<file path="src/rtl/vec_reg_file_masked.sv">
// Vector register file: two zero-latency read ports with per-lane write bypass, masked write,
// pending-producer scoreboard, and one-register-per-cycle bulk clear (writes refused while clearing).
module vec_reg_file_masked #(
  parameter int registerSize     = 8,
  parameter int registerQuantity = 8,
  parameter int selectionBits    = 3,
  parameter int vectorSize       = 4
) (
  input  logic                                    clk,
  input  logic                                    reset,
  input  logic                                    regWrEn,
  input  logic [selectionBits-1:0]                regToWrite,
  input  logic [vectorSize-1:0][registerSize-1:0] regWriteData,
  input  logic [vectorSize-1:0]                   laneMask,
  output logic                                    wrReady,
  input  logic [selectionBits-1:0]                rSel1,
  input  logic [selectionBits-1:0]                rSel2,
  output logic [vectorSize-1:0][registerSize-1:0] reg1Out,
  output logic [vectorSize-1:0][registerSize-1:0] reg2Out,
  input  logic                                    reserveEn,
  input  logic [selectionBits-1:0]                reserveSel,
  output logic                                    pend1,
  output logic                                    pend2,
  input  logic                                    clearReq,
  output logic                                    clearBusy,
  output logic                                    clearDone
);

  typedef logic [vectorSize-1:0][registerSize-1:0] vec_t;
  typedef enum logic {IDLE, CLEARING} clrState_t;

  clrState_t                  clrState;
  logic [selectionBits-1:0]   clrIdx;
  logic                       clearing;
  logic                       wrAccept;
  logic                       reserveOk;
  vec_t                       regFlat [registerQuantity];
  logic [registerQuantity-1:0] pending;

  assign clearing  = (clrState == CLEARING);
  assign wrAccept  = regWrEn && wrReady && (int'(regToWrite) < registerQuantity);
  assign reserveOk = reserveEn && !clearBusy && (int'(reserveSel) < registerQuantity);

  // Clear sequencer; status outputs are registered alongside the state.
  always_ff @(posedge clk or negedge reset) begin
    if (!reset) begin
      clrState  <= IDLE;
      clrIdx    <= '0;
      clearBusy <= 1'b0;
      clearDone <= 1'b0;
      wrReady   <= 1'b1;
    end else begin
      clearDone <= 1'b0;
      case (clrState)
        IDLE: begin
          if (clearReq) begin
            clrState  <= CLEARING;
            clrIdx    <= '0;
            clearBusy <= 1'b1;
            wrReady   <= 1'b0;
          end
        end
        CLEARING: begin
          if (int'(clrIdx) == registerQuantity - 1) begin
            clrState  <= IDLE;
            clearBusy <= 1'b0;
            wrReady   <= 1'b1;
            clearDone <= 1'b1;
          end else begin
            clrIdx <= clrIdx + selectionBits'(1);
          end
        end
        default: clrState <= IDLE;
      endcase
    end
  end

  for (genvar r = 0; r < registerQuantity; r++) begin : gReg
    vec_t regData;
    logic pendBit;

    always_ff @(posedge clk or negedge reset) begin
      if (!reset) begin
        regData <= '0;
        pendBit <= 1'b0;
      end else if (clearing && int'(clrIdx) == r) begin
        regData <= '0;
        pendBit <= 1'b0;
      end else begin
        for (int l = 0; l < vectorSize; l++) begin
          if (wrAccept && int'(regToWrite) == r && laneMask[l]) begin
            regData[l] <= regWriteData[l];
          end
        end
        // A same-cycle reserve outranks the completing write.
        if (reserveOk && int'(reserveSel) == r) begin
          pendBit <= 1'b1;
        end else if (wrAccept && int'(regToWrite) == r) begin
          pendBit <= 1'b0;
        end
      end
    end

    assign regFlat[r] = regData;
    assign pending[r] = pendBit;
  end

  always_comb begin
    reg1Out = '0;
    reg2Out = '0;
    pend1   = 1'b0;
    pend2   = 1'b0;
    if (reset) begin
      if (int'(rSel1) < registerQuantity) begin
        reg1Out = regFlat[rSel1];
        pend1   = pending[rSel1];
        for (int l = 0; l < vectorSize; l++) begin
          if (wrAccept && regToWrite == rSel1 && laneMask[l]) begin
            reg1Out[l] = regWriteData[l];
          end
        end
      end
      if (int'(rSel2) < registerQuantity) begin
        reg2Out = regFlat[rSel2];
        pend2   = pending[rSel2];
        for (int l = 0; l < vectorSize; l++) begin
          if (wrAccept && regToWrite == rSel2 && laneMask[l]) begin
            reg2Out[l] = regWriteData[l];
          end
        end
      end
    end
  end

endmodule

</file>
<file path="config.mk">
export PLATFORM = asap7
export DESIGN_NAME = vec_reg_file_masked
export DESIGN_NICKNAME = d
export VERILOG_FILES = /design/src/rtl/vec_reg_file_masked.sv
export SDC_FILE = /design/constraint.sdc
export NUM_CORES = 1
export LEC_CHECK = 0
export ABC_AREA = 1
export BUFFER_PORTS_ARGS = -buffer_cell BUFx2_ASAP7_75t_R
export CAP_MARGIN = 20
export CORE_ASPECT_RATIO = 1.4
export CORE_UTILIZATION = 68
export CORNER = TC
export DETAILED_ROUTE_END_ITERATION = 8
export PLACE_DENSITY = 0.9
export SLEW_MARGIN = 10
export SYNTH_ARGS = -nofsm -noshare
export SYNTH_HDL_FRONTEND = slang
export SYNTH_SLANG_ARGS = --single-unit
</file>
<file path="constraint.sdc">
# times in ps, capacitances in fF
create_clock -name clk -period 530 [get_ports clk]
set_clock_uncertainty 10 [all_clocks]
set_input_delay 53 -clock clk [delete_from_list [all_inputs] [get_ports clk]]
set_output_delay 53 -clock clk [all_outputs]
set_load 1 [all_outputs]
</file>
-- Yosys cells after proc, flatten, opt, wreduce, memory -nomap -nowiden
Index checks and enable logic that the tools add are counted.
- $add $sub $neg: 1
- multiply operators: 0
- divide/modulo/power cells: 0
- $lt $le $gt $ge: 4
- equal/unequal tests: 26
- shifts and indexed selects: 0
- multiplexer cells: 100
- bitwise gates (word level): 3
- reduce and logical (&&, ||, !) cells: 114
- operators with widths (kind ; number):
    $mux 32 ; 14
    $mux 8 ; 40
    $bmux 32 s3 ; 2
    $logic_and 1x1->1 ; 68
    $reduce_bool 2->1 ; 32
    $eq 3x3->1 const B ; 12
    $mux 1 ; 36
    $reduce_bool 3->1 ; 8
    $eq 3x2->1 const B ; 6
    $eq 3x1->1 const B ; 3
    $logic_not 3->1 ; 3
    $ge 4x4->1 const B ; 2
    $lt 3x4->1 const B ; 2
    $not 3->4 ; 2
    $bmux 1 s3 ; 2
    $eq 3x3->1 ; 2
    $mux 3 ; 2
    $pmux 1 s2 ; 3
    $pmux 3 s2 ; 1
    $ne 2x2->1 const B ; 2
    $reduce_and 2->1 ; 2
    $add 3x1->3 const B ; 1
    $ne 2x1->1 const B ; 1
    $logic_not 1->1 ; 1
    $not 1->1 ; 1
- bits in registers: 271
- bits in latches: 0
- memory bits (writable): 0
- bits in read-only memories: 0
- bits of input ports: 53
- output and inout port bits: 69
- word-level logic and storage cells: 293
- memories: 0

-- Longest topological paths before layout
Gate-level depths: netlist of run 1.
- depth in word-level cells: 6
- depth in mapped cells: 9
- depth with buffers taken out: 7

-- Worst setup path after synthesis of run 1
No wires, ideal clock.
- path type: reg-to-output
- start point: register wrReady
- end point: output port reg2Out[10] (netlist name)
- arrival: 251.8 ps
- required time: 467.0 ps
- setup slack: 215.2 ps
- stages on the path, launching flop included: 7
- buffers on the path: 1
- cells stage by stage: DFFASRHQNx1 > NOR2x1 > NAND3x1 > NOR2x2 > BUFx12f > NAND3x1 > AOI21x1
- RTL lines (item ; RTL line ; source):
    start, declared ; 15 ; output logic wrReady,
    start signal, assigned ; 51 ; wrReady <= 1'b1;
    start signal, assigned ; 60 ; wrReady <= 1'b0;
    start signal, assigned ; 67 ; wrReady <= 1'b1;
    end, declared ; 19 ; output logic [vectorSize-1:0][registerSize-1:0] reg2Out,

==> results of run 1 <==
-- power by group through the flow --
stage	sequential [mW]	combinational, mW	clock (mW)
after floorplan	1.07	0.946	0
after global placement	1.10	1.05	0
after detailed placement	1.11	1.07	0
after CTS	1.10	1.07	0.460
after global routing	1.12	1.12	0.476
final	1.10	1.09	0.463
-- per-layer routing --
layer | vias up | wire (µm) | GRT usage
M1 | 8037 | - | -
M2 | 12953 | 2270 | 0.374
M3 | 2487 | 4460 | 0.380
M4 | 250 | 1470 | 0.0542
M5 | 18 | 274 | 0.0390
M6 | 4 | 12 | 0.000428
M7 | - | 12 | 0.00230
-- kinds of logic after synthesis --
kind of cell | Yosys count
AND/OR/NAND/NOR | 898
buffers and inverters | 336
XOR/XNOR | 8
AO/OA/AOI/OAI | 824
flip-flops | 271
other | 1
-- cell type report --
cell class	count	area (µm²)	area share
multi-input cells	1730	197	0.576
flip-flops and latches	271	103	0.301
repair buffers	157	13.2	0.0387
tie cells	271	11.9	0.0347
clock buffers	23	5.99	0.0176
well taps	192	5.60	0.0164
inverters	98	4.71	0.0138
clock inverters	4	0.394	0.00115
-- registers in the layout, indices dropped and copies added (netlist names) --
name / cells
clearBusy: 1
clearing: 1
gReg.pendBit: 8
clrIdx: 3
gReg.regData: 256
clearDone: 1
wrReady: 1
-- per-stage QoR --
stage | hold slack, ps | cell area, µm² | instances
2_1_floorplan | 16.3 | 341 | 2608
3_3_place_gp | 53.5 | 334 | 2709
3_5_place_dp | 54.3 | 334 | 2709
4_1_cts | 0.0163 | 341 | 2745
5_1_grt | 0.787 | 341 | 2746
6_report | 0.142 | 341 | 2746
-- worst max-delay path by stage --
stage                     startpoint           to  slack, ps  depth (start not counted)
final                        wrReady   reg2Out[8]         37                          6
after global placement      rSel1[0]  reg1Out[15]         78                          8
after CTS                    wrReady   reg2Out[8]         44                          6
after detailed placement    rSel1[0]  reg1Out[19]         71                          8
after global routing         wrReady   reg2Out[8]         28                          6
after floorplan              wrReady  reg2Out[10]        215                          6
-- critical path, delay by kind of cell, from the launching register on --
kind,cells,cell delay (ps)
compound gates,1,18
buf+inv,1,29
flops,1,73
simple gates,4,212
-- synthesized netlist by cell type --
| master | count |
|---|---|
| OR3x1_ASAP7_75t_R | 6 |
| BUFx4_ASAP7_75t_R | 2 |
| OAI22x1_ASAP7_75t_R | 64 |
| AND3x1_ASAP7_75t_R | 33 |
| DFFASRHQNx1_ASAP7_75t_R | 271 |
| AOI21x1_ASAP7_75t_R | 33 |
| XNOR2x2_ASAP7_75t_R | 4 |
| OR4x1_ASAP7_75t_R | 4 |
| NOR2x1_ASAP7_75t_R | 485 |
| BUFx12f_ASAP7_75t_R | 7 |
| BUFx6f_ASAP7_75t_R | 12 |
| NAND2x1_ASAP7_75t_R | 66 |
| NAND2x2_ASAP7_75t_R | 1 |
| INVx1_ASAP7_75t_R | 91 |
| OR2x2_ASAP7_75t_R | 12 |
| AND3x2_ASAP7_75t_R | 6 |
| INVx4_ASAP7_75t_R | 2 |
| AO21x1_ASAP7_75t_R | 39 |
| AND2x2_ASAP7_75t_R | 11 |
| INVx3_ASAP7_75t_R | 2 |
| BUFx8_ASAP7_75t_R | 2 |
| NOR3x1_ASAP7_75t_R | 10 |
| AND2x4_ASAP7_75t_R | 1 |
| NOR2x2_ASAP7_75t_R | 4 |
| BUFx4f_ASAP7_75t_R | 6 |
| OA21x2_ASAP7_75t_R | 8 |
| OAI21x1_ASAP7_75t_R | 680 |
| TIEHIx1_ASAP7_75t_R | 1 |
| BUFx3_ASAP7_75t_R | 46 |
| INVx2_ASAP7_75t_R | 3 |
| NAND3x1_ASAP7_75t_R | 259 |
| BUFx10_ASAP7_75t_R | 32 |
| BUFx2_ASAP7_75t_R | 131 |
| XOR2x2_ASAP7_75t_R | 4 |
==> out/qor.json, run 1 <==
{
  "run_status": "complete, no violations",
  "power_leakage_nw": 227,
  "synth_compound_area_frac": 0.294,
  "drc": 0,
  "yosys.area.top_type": "DFFASRHQNx1_ASAP7_75t_R",
  "drt_wl_total_um": 8500,
  "netSwitchingPower_mw": 1.26,
  "synthesis.area_um2": 329,
  "grt_first_pass_wirelength_um": 12600,
  "floorplan.rows": 96,
  "port_buffers": 121,
  "reg2reg_to": "gReg[1].regData[12]",
  "antenna_cells_inserted": 0,
  "dr.first_iter.drc_count": 669,
  "critical_path_end_type": "output pin",
  "coreArea_um2": 480,
  "share_seq_of_total_power": 0.416,
  "timing.hold.worst_endpoint": "gReg[3].regData[7]",
  "synthesis.instances": 2338,
  "postCtsResizedCells": 0,
  "pin_count_of_the_biggest_net_entering_global_routing": 89,
  "clockRootBuffer": "BUFx8_ASAP7_75t_R",
  "design.final.nets": 2598,
  "layout.cells.most_common": "OAI21x1_ASAP7_75t_R",
  "number_of_buffers_added_by_the_clock_tree_synthesis_step": 16,
  "critical-path-slowest-cell": "DFFASRHQNx1_ASAP7_75t_R",
  "timing_worst_setup_path_type": "flop to output pin",
  "final_layout_size_suffix_gt1_frac": 0.0983,
  "synth.yosys.seq_area_share": 0.312,
  "clock_pin_transition_on_the_worst_setup_and_hold_timing_paths_ps": 22,
  "detailedRoute.firstPassIterationCount": 6,
  "ys_seq_elements": 271,
  "via_per_inst": 8.65,
  "grt_pass1_vias": 21370,
  "fraction_of_synthesized_cell_area_in_xor_and_xnor_cells": 0.00390,
  "design.die.area_um2": 577,
  "timing.critical_path.cells": "NOR2x1 -> NAND3x1 -> NOR2x2 -> NAND3x1 -> AOI21x1 -> BUFx2",
  "worst_r2r_startpoint": "clrIdx[0]",
  "cts_tree": "built",
  "min_period_ps": 493,
  "floorplan.initialDensity": 0.685,
  "syn_to_final_growth_pct": 3.74,
  "worstPathArrival_ps": 431,
  "power_density_nw_per_um2": 7780,
  "largest_family_of_logic_cells_by_synthesized_area": "simple AND/OR/NAND/NOR gates",
  "timing.fmax_mhz": 2030,
  "ys_top_cells_by_area": "DFFASRHQNx1_ASAP7_75t_R (31%), OAI21x1_ASAP7_75t_R (24%), NOR2x1_ASAP7_75t_R (13%)",
  "rrSetupSlack_ps": 154,
  "irDropWorstVdd_mv": 3.59,
  "cts_setup_buffers": 0,
  "max-cap-violations": 0,
  "timing.final.crit_share": 0.931,
  "most-common-layout-cells": "OAI21x1_ASAP7_75t_R (680), NOR2x1_ASAP7_75t_R (485), DFFASRHQNx1_ASAP7_75t_R (271), TIEHIx1_ASAP7_75t_R (271), NAND3x1_ASAP7_75t_R (259)",
  "cts_hold_buf": 9,
  "finalSetupViolCount": 0,
  "maxSlewViolCount": 0,
  "post_synth.cell_area_avg_um2": 0.141,
  "clock_network_fraction_of_total_power": 0.175,
  "place_ws_ps": 71.3,
  "timing.reg2reg.worst_path_depth": 6,
  "fraction_of_the_mapped_netlist_area_in_adder_cells": 0,
  "power.switching_fraction": 0.475,
  "post-layout-total-power_mw": 2.65,
  "worstHoldPathCells": 3,
  "synthSimpleGateAreaFrac": 0.300,
  "internal_power_mw": 1.39,
  "power_frac_comb": 0.409,
  "worst_pin_slew_ps": 273,
  "min_delay_src": "regWriteData[7]",
  "die-height_um": 28.0,
  "biggest_fanout_along_the_worst_timing_path": 13,
  "critPathMostFrequentCell": "NAND3x1_ASAP7_75t_R",
  "global_placer_s_final_weighted_congestion": 0.637,
  "worst_hold_path_type": "input port to flop",
  "critPathRequiredTime_ps": 467,
  "htreeDepth": 1,
  "fin_ws_ps": 36.5,
  "yosys.cell_types.count": 34,
  "final_core_utilization": 0.711,
  "grt_use_total": 0.174,
  "clock_sink_count": 271,
  "clock_path_buffers": 3,
  "vias": 23749,
  "synthesis.yosys.warnings": 1,
  "routed_wire_length_per_instance_um": 3.10,
  "ant_nets": 0,
  "die-width_um": 20.6,
  "max_stage_delay_ps": 73,
  "tns_ps": 0,
  "placed_wire_length_estimate_after_detailed_placement_um": 5880,
  "synth_top_area_share": 0.312,
  "layout.filler_cells": 2310,
  "report.final.hold_viol_count": 0,
  "overflow_after_grt": 0,
  "worst_skew_pair.late_latency_ps": 90,
  "headroom_to_the_max_slew_limit": 0.146,
  "io_pins": 122,
  "critical_path.startpoint_type": "flop",
  "rsz0062_at_grt": "no"
}
(Power assumes the default switching activity.)
==> inputs of run 2 (changes only) <==
==> constraint.sdc (replaced) <==
# times in ps, capacitances in fF
create_clock -name clk -period 530 [get_ports clk]
set_clock_uncertainty 10 [all_clocks]
set_input_delay 26.5 -clock clk [delete_from_list [all_inputs] [get_ports clk]]
set_output_delay 26.5 -clock clk [all_outputs]
set_load 1 [all_outputs]
==> run 2 against run 1 <==
Net effect: the flow now finishes with violations (hold timing, slew limit); highest routed layer unchanged; core utilization up 1.4 points; register-to-register slack worse by 3 ps; sequential power about the same; combinational power hardly changed; sequential share of layout area down 0.60 points; power rose by 0.65%; design area up 2.0%; largest power group unchanged; clock power is 1% lower; flip-flop and latch count is the same; worst hold slack got worse by 1.5 ps; via count rose by 3.4%.
==> out/qor.json, run 2 (synthesis results as in run 1) <==
{
  "routed_wire_length_per_instance": {"value": 3.13, "unit": "µm", "change": "+0.98%"},
  "placed_area": {"value": 333, "unit": "µm²", "change": "-0.35%"},
  "postCtsResizedCells": {"value": 0, "change": "unchanged"},
  "max_stage_delay": {"value": 73, "unit": "ps", "change": "about the same"},
  "floorplan.rows": {"value": 96, "change": "unchanged"},
  "final_layout_size_suffix_gt1_frac": {"value": 0.128, "change": "+0.0294"},
  "clock_sink_count": {"value": 271, "change": "unchanged"},
  "htreeDepth": {"value": 1, "change": "unchanged"},
  "timing.fmax": {"value": 2160, "unit": "MHz", "change": "+6.5%"},
  "final_core_utilization": {"value": 0.725, "change": "+0.0145"},
  "largestRegisters": "gReg.regData (256), gReg.pendBit (8), clrIdx (3)",
  "worst_skew_pair.late_latency": {"value": 87, "unit": "ps", "change": "-3 ps"},
  "critical-path-slowest-cell": "NOR2x2_ASAP7_75t_R",
  "dr.first_iter.drc_count": {"value": 688, "change": "+2.8%"},
  "floorplan.initialDensity": {"value": 0.685, "change": "unchanged"},
  "timing.critical_path.cells": "NOR2x1 -> NAND3x1 -> NOR2x2 -> NAND3x1 -> AOI21x1 -> BUFx2",
  "number_of_buffers_added_by_the_clock_tree_synthesis_step": {"value": 16, "change": "unchanged"},
  "ant_nets": {"value": 0, "change": "unchanged"},
  "pin_count_of_the_biggest_net_entering_global_routing": {"value": 135, "change": "+52%"},
  "grt_pass1_vias": {"value": 22273, "change": "+4.2%"},
  "finalHoldWorstSlack": {"value": -1.34, "unit": "ps", "change": "-1.48 ps"},
  "largest_register_ffs": {"value": 256, "change": "unchanged"},
  "irDropWorstVdd": {"value": 3.06, "unit": "mV", "change": "-15%"},
  "overflow_after_grt": {"value": 0, "change": "unchanged"},
  "layout.cells.most_common": "OAI21x1_ASAP7_75t_R",
  "m2Wirelength": {"value": 2230, "unit": "µm", "change": "-1.7%"},
  "min_delay_src": "regWriteData[30]",
  "most-common-layout-cells": "OAI21x1_ASAP7_75t_R (680), NOR2x1_ASAP7_75t_R (485), DFFASRHQNx1_ASAP7_75t_R (271), TIEHIx1_ASAP7_75t_R (271), NAND3x1_ASAP7_75t_R (259)",
  "via_per_inst": {"value": 8.67, "change": "+0.29%"},
  "critical_path_end_type": "output pin",
  "design.final.nets": {"value": 2684, "change": "+3.3%"},
  "worstPathArrival": {"value": 427, "unit": "ps", "change": "-4 ps"},
  "antenna_cells_inserted": {"value": 0, "change": "unchanged"},
  "internal_power": {"value": 1.40, "unit": "mW", "change": "+0.26%"},
  "detailedRoute.firstPassIterationCount": {"value": 6, "change": "unchanged"},
  "finalSetupViolCount": {"value": 0, "change": "unchanged"},
  "drc": {"value": 0, "change": "unchanged"},
  "power_frac_comb": {"value": 0.415, "change": "+0.006"},
  "run_status": "complete, but fails checks",
  "clock_network_fraction_of_total_power": {"value": 0.171, "change": "-0.004"},
  "die-width": {"value": 20.6, "unit": "µm", "change": "unchanged"},
  "report.final.hold_viol_count": {"value": 2, "change": "+2"},
  "timing.final.crit_share": {"value": 0.875, "change": "-0.0566"},
  "post-layout-total-power": {"value": 2.67, "unit": "mW", "change": "+0.65%"},
  "grt_first_pass_wirelength": {"value": 13200, "unit": "µm", "change": "+4.1%"},
  "clockRootBuffer": "BUFx8_ASAP7_75t_R",
  "vias": {"value": 24563, "change": "+3.4%"},
  "power.switching_fraction": {"value": 0.476, "change": "+0.00199"},
  "worst_hold_path_type": "input port to flop",
  "design.die.area": {"value": 577, "unit": "µm²", "change": "unchanged"},
  "largest_delay_share_family_worst_path": "simple AND/OR/NAND/NOR gates",
  "worst_r2r_startpoint": "clrIdx[0]",
  "max-cap-violations": {"value": 0, "change": "unchanged"},
  "biggest_fanout_along_the_worst_timing_path": {"value": 13, "change": "unchanged"},
  "critPathMostFrequentCell": "NAND3x1_ASAP7_75t_R",
  "cts_tree": "built",
  "io_pins": {"value": 122, "change": "unchanged"},
  "port_buffers": {"value": 121, "change": "unchanged"},
  "power_leakage": {"value": 234, "unit": "nW", "change": "+3.3%"},
  "routed-wl-m4": {"value": 1620, "unit": "µm", "change": "+9.9%"},
  "critical_path.startpoint_type": "flop",
  "power_density": {"value": 7670, "unit": "nW/µm²", "change": "-1.4%"},
  "critPathRequiredTime": {"value": 494, "unit": "ps", "change": "+26 ps"},
  "grt_use_total": {"value": 0.182, "change": "+0.00786"},
  "layout.cell_area.non_filler": {"value": 348, "unit": "µm²", "change": "+2.0%"},
  "worst_pin_slew": {"value": 337, "unit": "ps", "change": "+63.7 ps"},
  "share_seq_of_total_power": {"value": 0.414, "change": "-0.002"},
  "rsz0062_at_grt": "no",
  "coreArea": {"value": 480, "unit": "µm²", "change": "unchanged"},
  "drt_wl_total": {"value": 8860, "unit": "µm", "change": "+4.1%"},
  "timing_worst_setup_path_type": "flop to output pin",
  "layout.filler_cells": {"value": 2280, "change": "-1.3%"},
  "placed_wire_length_estimate_after_detailed_placement": {"value": 5830, "unit": "µm", "change": "-0.76%"},
  "largest_register": "gReg.regData",
  "maxSlewViolCount": {"value": 18, "change": "+18"},
  "syn_to_final_growth_pct": 5.85,
  "die-height": {"value": 28.0, "unit": "µm", "change": "unchanged"},
  "min_period": {"value": 463, "unit": "ps", "change": "-30.0 ps"},
  "headroom_to_the_max_slew_limit": {"value": -0.0532, "change": "-0.199"},
  "violations": "hold timing, slew limit",
  "clock_path_buffers": {"value": 3, "change": "unchanged"},
  "global_placer_s_final_weighted_congestion": {"value": 0.636, "change": "-0.22%"},
  "tns": {"value": 0, "unit": "ps", "change": "unchanged"},
  "clock_pin_transition_on_the_worst_setup_and_hold_timing_paths": {"value": 25, "unit": "ps", "change": "+3 ps"},
  "worst_setup_path_startpoint": "wrReady",
  "m3WireLength": {"value": 4650, "unit": "µm", "change": "+4.1%"},
  "critical_path.n_buffers_inverters": {"value": 1, "change": "unchanged"},
  "netSwitchingPower": {"value": 1.27, "unit": "mW", "change": "+1.1%"}
}
-- run 2: cell count changes in the layout (fill, tap and decap cells not counted), moves of 4 or more --
cell / previous run / this run
BUFx2_ASAP7_75t_R: 127 / 213
INVx3_ASAP7_75t_R: 1 / 6
BUFx8_ASAP7_75t_R: 8 / 4
BUFx6f_ASAP7_75t_R: 12 / 7
-- run 2: path summary, 6_finish.rpt --
path,end,slack (ps),cells past startpoint
setup / recovery,reg2Out[8],67,6
hold / removal,gReg[0].regData[30],-1,4
setup reg to reg,gReg[1].regData[10],151,6
hold reg to reg,gReg[5].regData[1],54,1
max in group asynchronous,wrReady,332,4
min in group asynchronous,gReg[0].regData[22],8,4
-- run 2: worst register-to-register path: stages (launching register included) --
cell and delay [ps]:
DFFASRHQNx1_ASAP7_75t_R 68, INVx1_ASAP7_75t_R 29, AND2x2_ASAP7_75t_R 28, AND2x2_ASAP7_75t_R 37, INVx2_ASAP7_75t_R 94, NAND3x1_ASAP7_75t_R 87
OAI21x1_ASAP7_75t_R 18
-- run 2: power groups by stage --
stage | clock (mW) | combinational, mW | sequential [mW]
after floorplan | 0 | 0.946 | 1.07
after global placement | 0 | 1.05 | 1.10
after detailed placement | 0 | 1.07 | 1.11
after CTS | 0.452 | 1.09 | 1.10
after global routing | 0.468 | 1.14 | 1.12
final | 0.457 | 1.11 | 1.11
-- run 2: area by class of cell --
class / count / area (µm²) / share of cell area
flip-flops and latches: 271 / 103 / 0.295
inverters: 98 / 4.71 / 0.0135
repair buffers: 243 / 20.3 / 0.0584
clock inverters: 7 / 0.569 / 0.00163
multi-input cells: 1730 / 197 / 0.565
clock buffers: 20 / 5.63 / 0.0162
tie cells: 271 / 11.9 / 0.0341
well taps: 192 / 5.60 / 0.0161
-- run 2: metrics by stage --
| step | instances | setup slack (ps) | hold WS, ps |
|---|---|---|---|
| global placement | 2703 | 145 | 27.9 |
| CTS | 2827 | 69.6 | 0.162 |
| floorplan | 2608 | 242 | -10.2 |
| finish | 2832 | 66.5 | -1.34 |
| global route | 2832 | 58.2 | 0.0677 |
| detailed placement | 2703 | 144 | 28.8 |
-- run 2: routing by layer --
metal,global-route usage,part of all wire,vias to the layer above
M6,0.000214,0.00068,4
M4,0.0540,0.18,290
M2,0.386,0.25,13309
M3,0.399,0.52,2739
M1,-,-,8209
M7,0.000864,0.00045,-
M5,0.0490,0.040,12
-- run 2: repair_timing --
item,4_1_cts,5_1_grt
hold endpoints to repair,321,0
hold buffers,97,0
setup endpoints to repair,0,0
setup buffers,0,0
==> inputs of run 3 (changes only) <==
--- a/config.mk
+++ b/config.mk
@@ -5,11 +5,11 @@
 export SDC_FILE = /design/constraint.sdc
 export NUM_CORES = 1
 export LEC_CHECK = 0
-export ABC_AREA = 1
+export ABC_AREA = 0
 export BUFFER_PORTS_ARGS = -buffer_cell BUFx2_ASAP7_75t_R
 export CAP_MARGIN = 20
 export CORE_ASPECT_RATIO = 1.4
-export CORE_UTILIZATION = 68
+export CORE_UTILIZATION = 67
 export CORNER = TC
 export DETAILED_ROUTE_END_ITERATION = 8
 export PLACE_DENSITY = 0.9
==> run 3 against run 2 <==
Net effect: the flow finishes with violations (hold timing); first-iteration DRC count rose by 2.2%; synthesized cell count fell by 18%; design area fell by 17%; die area fell by 18%; maximum frequency fell by 3.4%; routed wire length fell by 20%; via count fell by 14%; largest power group unchanged.
==> out/qor.json, run 3 <==
{
  "run_status": "complete, but fails checks",
  "violations": "hold timing",
  "die-height": {"value": 25.3, "unit": "µm", "change": "-9.6%"},
  "multi_input_comb_area": {"value": 132, "unit": "µm²", "change": "-33%"},
  "min_period": {"value": 480, "unit": "ps", "change": "+16.1 ps"},
  "synthesis.instances": {"value": 1926, "change": "-18%"},
  "netlist_top_cells_count": "INVx1_ASAP7_75t_R (283), DFFASRHQNx1_ASAP7_75t_R (271), NAND2x1_ASAP7_75t_R (267)",
  "number_of_buffers_added_by_the_clock_tree_synthesis_step": {"value": 15, "change": "-1"},
  "rsz0062_at_grt": "no",
  "most-common-layout-cells": "INVx1_ASAP7_75t_R (283), DFFASRHQNx1_ASAP7_75t_R (271), TIEHIx1_ASAP7_75t_R (271), NAND2x1_ASAP7_75t_R (267), AO22x1_ASAP7_75t_R (257)",
  "clock_pin_transition_on_the_worst_setup_and_hold_timing_paths": {"value": 25, "unit": "ps", "change": "about the same"},
  "worstPathArrival": {"value": 443, "unit": "ps", "change": "+16 ps"},
  "timing.reg2reg.worst_path_depth": {"value": 5, "change": "-1"},
  "floorplan.initialDensity": {"value": 0.674, "change": "-0.0108"},
  "port_buffers": {"value": 121, "change": "unchanged"},
  "ys_seq_elements": {"value": 271, "change": "unchanged"},
  "largest_delay_share_family_worst_path": "buffers and inverters",
  "drt_wl_total": {"value": 7050, "unit": "µm", "change": "-20%"},
  "critPathRequiredTime": {"value": 494, "unit": "ps", "change": "about the same"},
  "largest_register_ffs": {"value": 256, "change": "unchanged"},
  "syn_to_final_growth_pct": 11.0,
  "pin_count_of_the_biggest_net_entering_global_routing": {"value": 141, "change": "+4.4%"},
  "critical-path-slowest-cell": "AND5x1_ASAP7_75t_R",
  "htreeDepth": {"value": 1, "change": "unchanged"},
  "grt_use_total": {"value": 0.175, "change": "-0.00683"},
  "routed_wire_length_per_instance": {"value": 2.85, "unit": "µm", "change": "-8.8%"},
  "reg2reg_to": "gReg[7].regData[7]",
  "max-cap-violations": {"value": 0, "change": "unchanged"},
  "headroom_to_the_max_slew_limit": {"value": 0.0936, "change": "+0.147"},
  "timing.critical_path.cells": "INVx1 -> AND5x1 -> BUFx3 -> AO221x1 -> OA211x2 -> BUFx2",
  "finalSetupViolCount": {"value": 0, "change": "unchanged"},
  "timing.hold.worst_endpoint": "gReg[5].regData[0]",
  "grt_pass1_vias": {"value": 18956, "change": "-15%"},
  "rrSetupSlack": {"value": 142, "unit": "ps", "change": "-9 ps"},
  "worst_skew_pair.late_latency": {"value": 85, "unit": "ps", "change": "-3 ps"},
  "io_pins": {"value": 122, "change": "unchanged"},
  "clock_path_buffers": {"value": 3, "change": "unchanged"},
  "synth_top_area_share": {"value": 0.395, "change": "+0.0822"},
  "worst_pin_slew": {"value": 290, "unit": "ps", "change": "-47.0 ps"},
  "design.die.area": {"value": 473, "unit": "µm²", "change": "-18%"},
  "timing_worst_setup_path_type": "flop to output pin",
  "largest_register": "gReg.regData",
  "placed_area": {"value": 275, "unit": "µm²", "change": "-17%"},
  "synthesis.yosys.warnings": {"value": 1, "change": "unchanged"},
  "placed_wire_length_estimate_after_detailed_placement": {"value": 4340, "unit": "µm", "change": "-26%"},
  "largestRegisters": "gReg.regData (256), gReg.pendBit (8), clrIdx (3)",
  "yosys.area.top_type": "DFFASRHQNx1_ASAP7_75t_R",
  "post-layout-total-power": {"value": 2.12, "unit": "mW", "change": "-21%"},
  "critical_path_end_type": "output pin",
  "layout.cell_area.non_filler": {"value": 289, "unit": "µm²", "change": "-17%"},
  "vias": {"value": 21172, "change": "-14%"},
  "layout.filler_cells": {"value": 1921, "change": "-16%"},
  "min_delay_src": "regWriteData[0]",
  "post_synth.cell_area_avg": {"value": 0.135, "unit": "µm²", "change": "-3.9%"},
  "power_density": {"value": 7330, "unit": "nW/µm²", "change": "-4.5%"},
  "maxSlewViolCount": {"value": 0, "change": "-18"},
  "finalHoldWorstSlack": {"value": -1.22, "unit": "ps", "change": "+0.119 ps"},
  "overflow_after_grt": {"value": 0, "change": "unchanged"},
  "ys.flop_type": "DFFASRHQNx1_ASAP7_75t_R",
  "grt_first_pass_wirelength": {"value": 10500, "unit": "µm", "change": "-20%"},
  "power_leakage": {"value": 195, "unit": "nW", "change": "-17%"},
  "sequential_standard_cell_area": {"value": 103, "unit": "µm²", "change": "unchanged"},
  "layout.cells.most_common": "INVx1_ASAP7_75t_R",
  "report.final.hold_viol_count": {"value": 6, "change": "+4"},
  "dr.first_iter.drc_count": {"value": 703, "change": "+2.2%"},
  "clock_sink_count": {"value": 271, "change": "unchanged"},
  "synthesis.area": {"value": 260, "unit": "µm²", "change": "-21%"},
  "async_flop_share": {"value": 1.00, "change": "unchanged"},
  "global_placer_s_final_weighted_congestion": {"value": 0.605, "change": "-4.7%"},
  "ant_nets": {"value": 0, "change": "unchanged"},
  "irDropWorstVdd": {"value": 6.30, "unit": "mV", "change": "+110%"},
  "worst_r2r_startpoint": "clearing",
  "critical_path.startpoint_type": "flop",
  "drc": {"value": 0, "change": "unchanged"},
  "final_core_utilization": {"value": 0.748, "change": "+0.0234"},
  "detailedRoute.firstPassIterationCount": {"value": 6, "change": "unchanged"},
  "timing.fmax": {"value": 2090, "unit": "MHz", "change": "-3.4%"},
  "final_layout_size_suffix_gt1_frac": {"value": 0.281, "change": "+0.153"},
  "clockRootBuffer": "BUFx8_ASAP7_75t_R",
  "antenna_cells_inserted": {"value": 0, "change": "unchanged"},
  "die-width": {"value": 18.7, "unit": "µm", "change": "-9.4%"},
  "max_stage_delay": {"value": 94, "unit": "ps", "change": "+22 ps"},
  "coreArea": {"value": 386, "unit": "µm²", "change": "-20%"},
  "ys_top_cells_by_area": "DFFASRHQNx1_ASAP7_75t_R (39%), AO22x1_ASAP7_75t_R (13%), NAND2x1_ASAP7_75t_R (9.0%)",
  "via_per_inst": {"value": 8.57, "change": "-1.2%"},
  "biggest_fanout_along_the_worst_timing_path": {"value": 18, "change": "+5"},
  "worstHoldPathCells": {"value": 4, "change": "unchanged"},
  "critical_path.n_buffers_inverters": {"value": 3, "change": "+2"},
  "post-synth-top-count-cell": "INVx1_ASAP7_75t_R",
  "cts_tree": "built",
  "tns": {"value": 0, "unit": "ps", "change": "unchanged"},
  "worst_hold_path_type": "input port to flop",
  "design.final.nets": {"value": 2345, "change": "-13%"},
  "yosys.cell_types.count": {"value": 30, "change": "-12%"},
  "timing.final.crit_share": {"value": 0.905, "change": "+0.0303"},
  "synth.yosys.seq_area_share": {"value": 0.395, "change": "+0.0822"},
  "floorplan.rows": {"value": 86, "change": "-10%"}
}
## run 3: kinds of logic after synthesis
kind of cell | share of synthesized area
buffers and inverters | 0.0976
AOI/OAI and AO/OA | 0.355
other | 0.000168
xor gates and xnor gates | 0.00812
DFF | 0.395
and+or+nand+nor | 0.145
## run 3: worst reg2reg max path: stages (launching register included)
cell and delay, ps:
DFFASRHQNx1_ASAP7_75t_R 114, NOR2x1_ASAP7_75t_R 49, NAND2x1_ASAP7_75t_R 68, INVx2_ASAP7_75t_R 41, AOI21x1_ASAP7_75t_R 45, AO22x1_ASAP7_75t_R 38
## run 3: through the flow
step	std cells	worst slack [ps]
2_1_floorplan	2196	249
3_3_place_gp	2336	152
3_5_place_dp	2336	151
4_1_cts	2467	61.8
5_1_grt	2471	41.0
6_report	2471	50.4
## run 3: cell type report
cell class | count | area share
inverter | 284 | 0.0430
clock buffer | 19 | 0.0174
multi-input combinational | 1203 | 0.457
tie | 271 | 0.0410
sequential | 271 | 0.355
clock inverter | 5 | 0.00222
tap | 172 | 0.0174
timing repair buffer | 246 | 0.0662
## run 3: routing by layer
| layer | wire length, µm | vias up | GRT usage | part of all wire |
|---|---|---|---|---|
| M7 | 0 | - | 0 | 0 |
| M5 | 268 | 0 | 0.0423 | 0.038 |
| M3 | 3780 | 2261 | 0.395 | 0.54 |
| M1 | - | 7308 | - | - |
| M6 | 0 | 0 | 0 | 0 |
| M2 | 1780 | 11353 | 0.376 | 0.25 |
| M4 | 1220 | 250 | 0.0385 | 0.17 |
## run 3: how the worst max path moves through the flow
| stage | startpoint | endpoint | cells after the start | slack, ps |
|---|---|---|---|---|
| global route | wrReady | reg2Out[3] | 6 | 41 |
| global placement | rSel1[0] | reg1Out[18] | 6 | 152 |
| CTS | wrReady | reg2Out[3] | 6 | 62 |
| finish | wrReady | reg2Out[3] | 6 | 50 |
| detailed placement | rSel2[0] | reg2Out[3] | 7 | 151 |
| floorplan | wrReady | reg1Out[28] | 6 | 249 |
## run 3: repair_timing
item                      CTS  global route
hold endpoints to repair  380             8
setup buffers               0             0
hold buffers              107             3
## run 3: power breakdown
part	switching, mW	internal (mW)	total [mW]
clock network	0.216	0.204	0.420
logic	0.453	0.385	0.838
registers	0.151	0.709	0.861
total	0.820	1.30	2.12
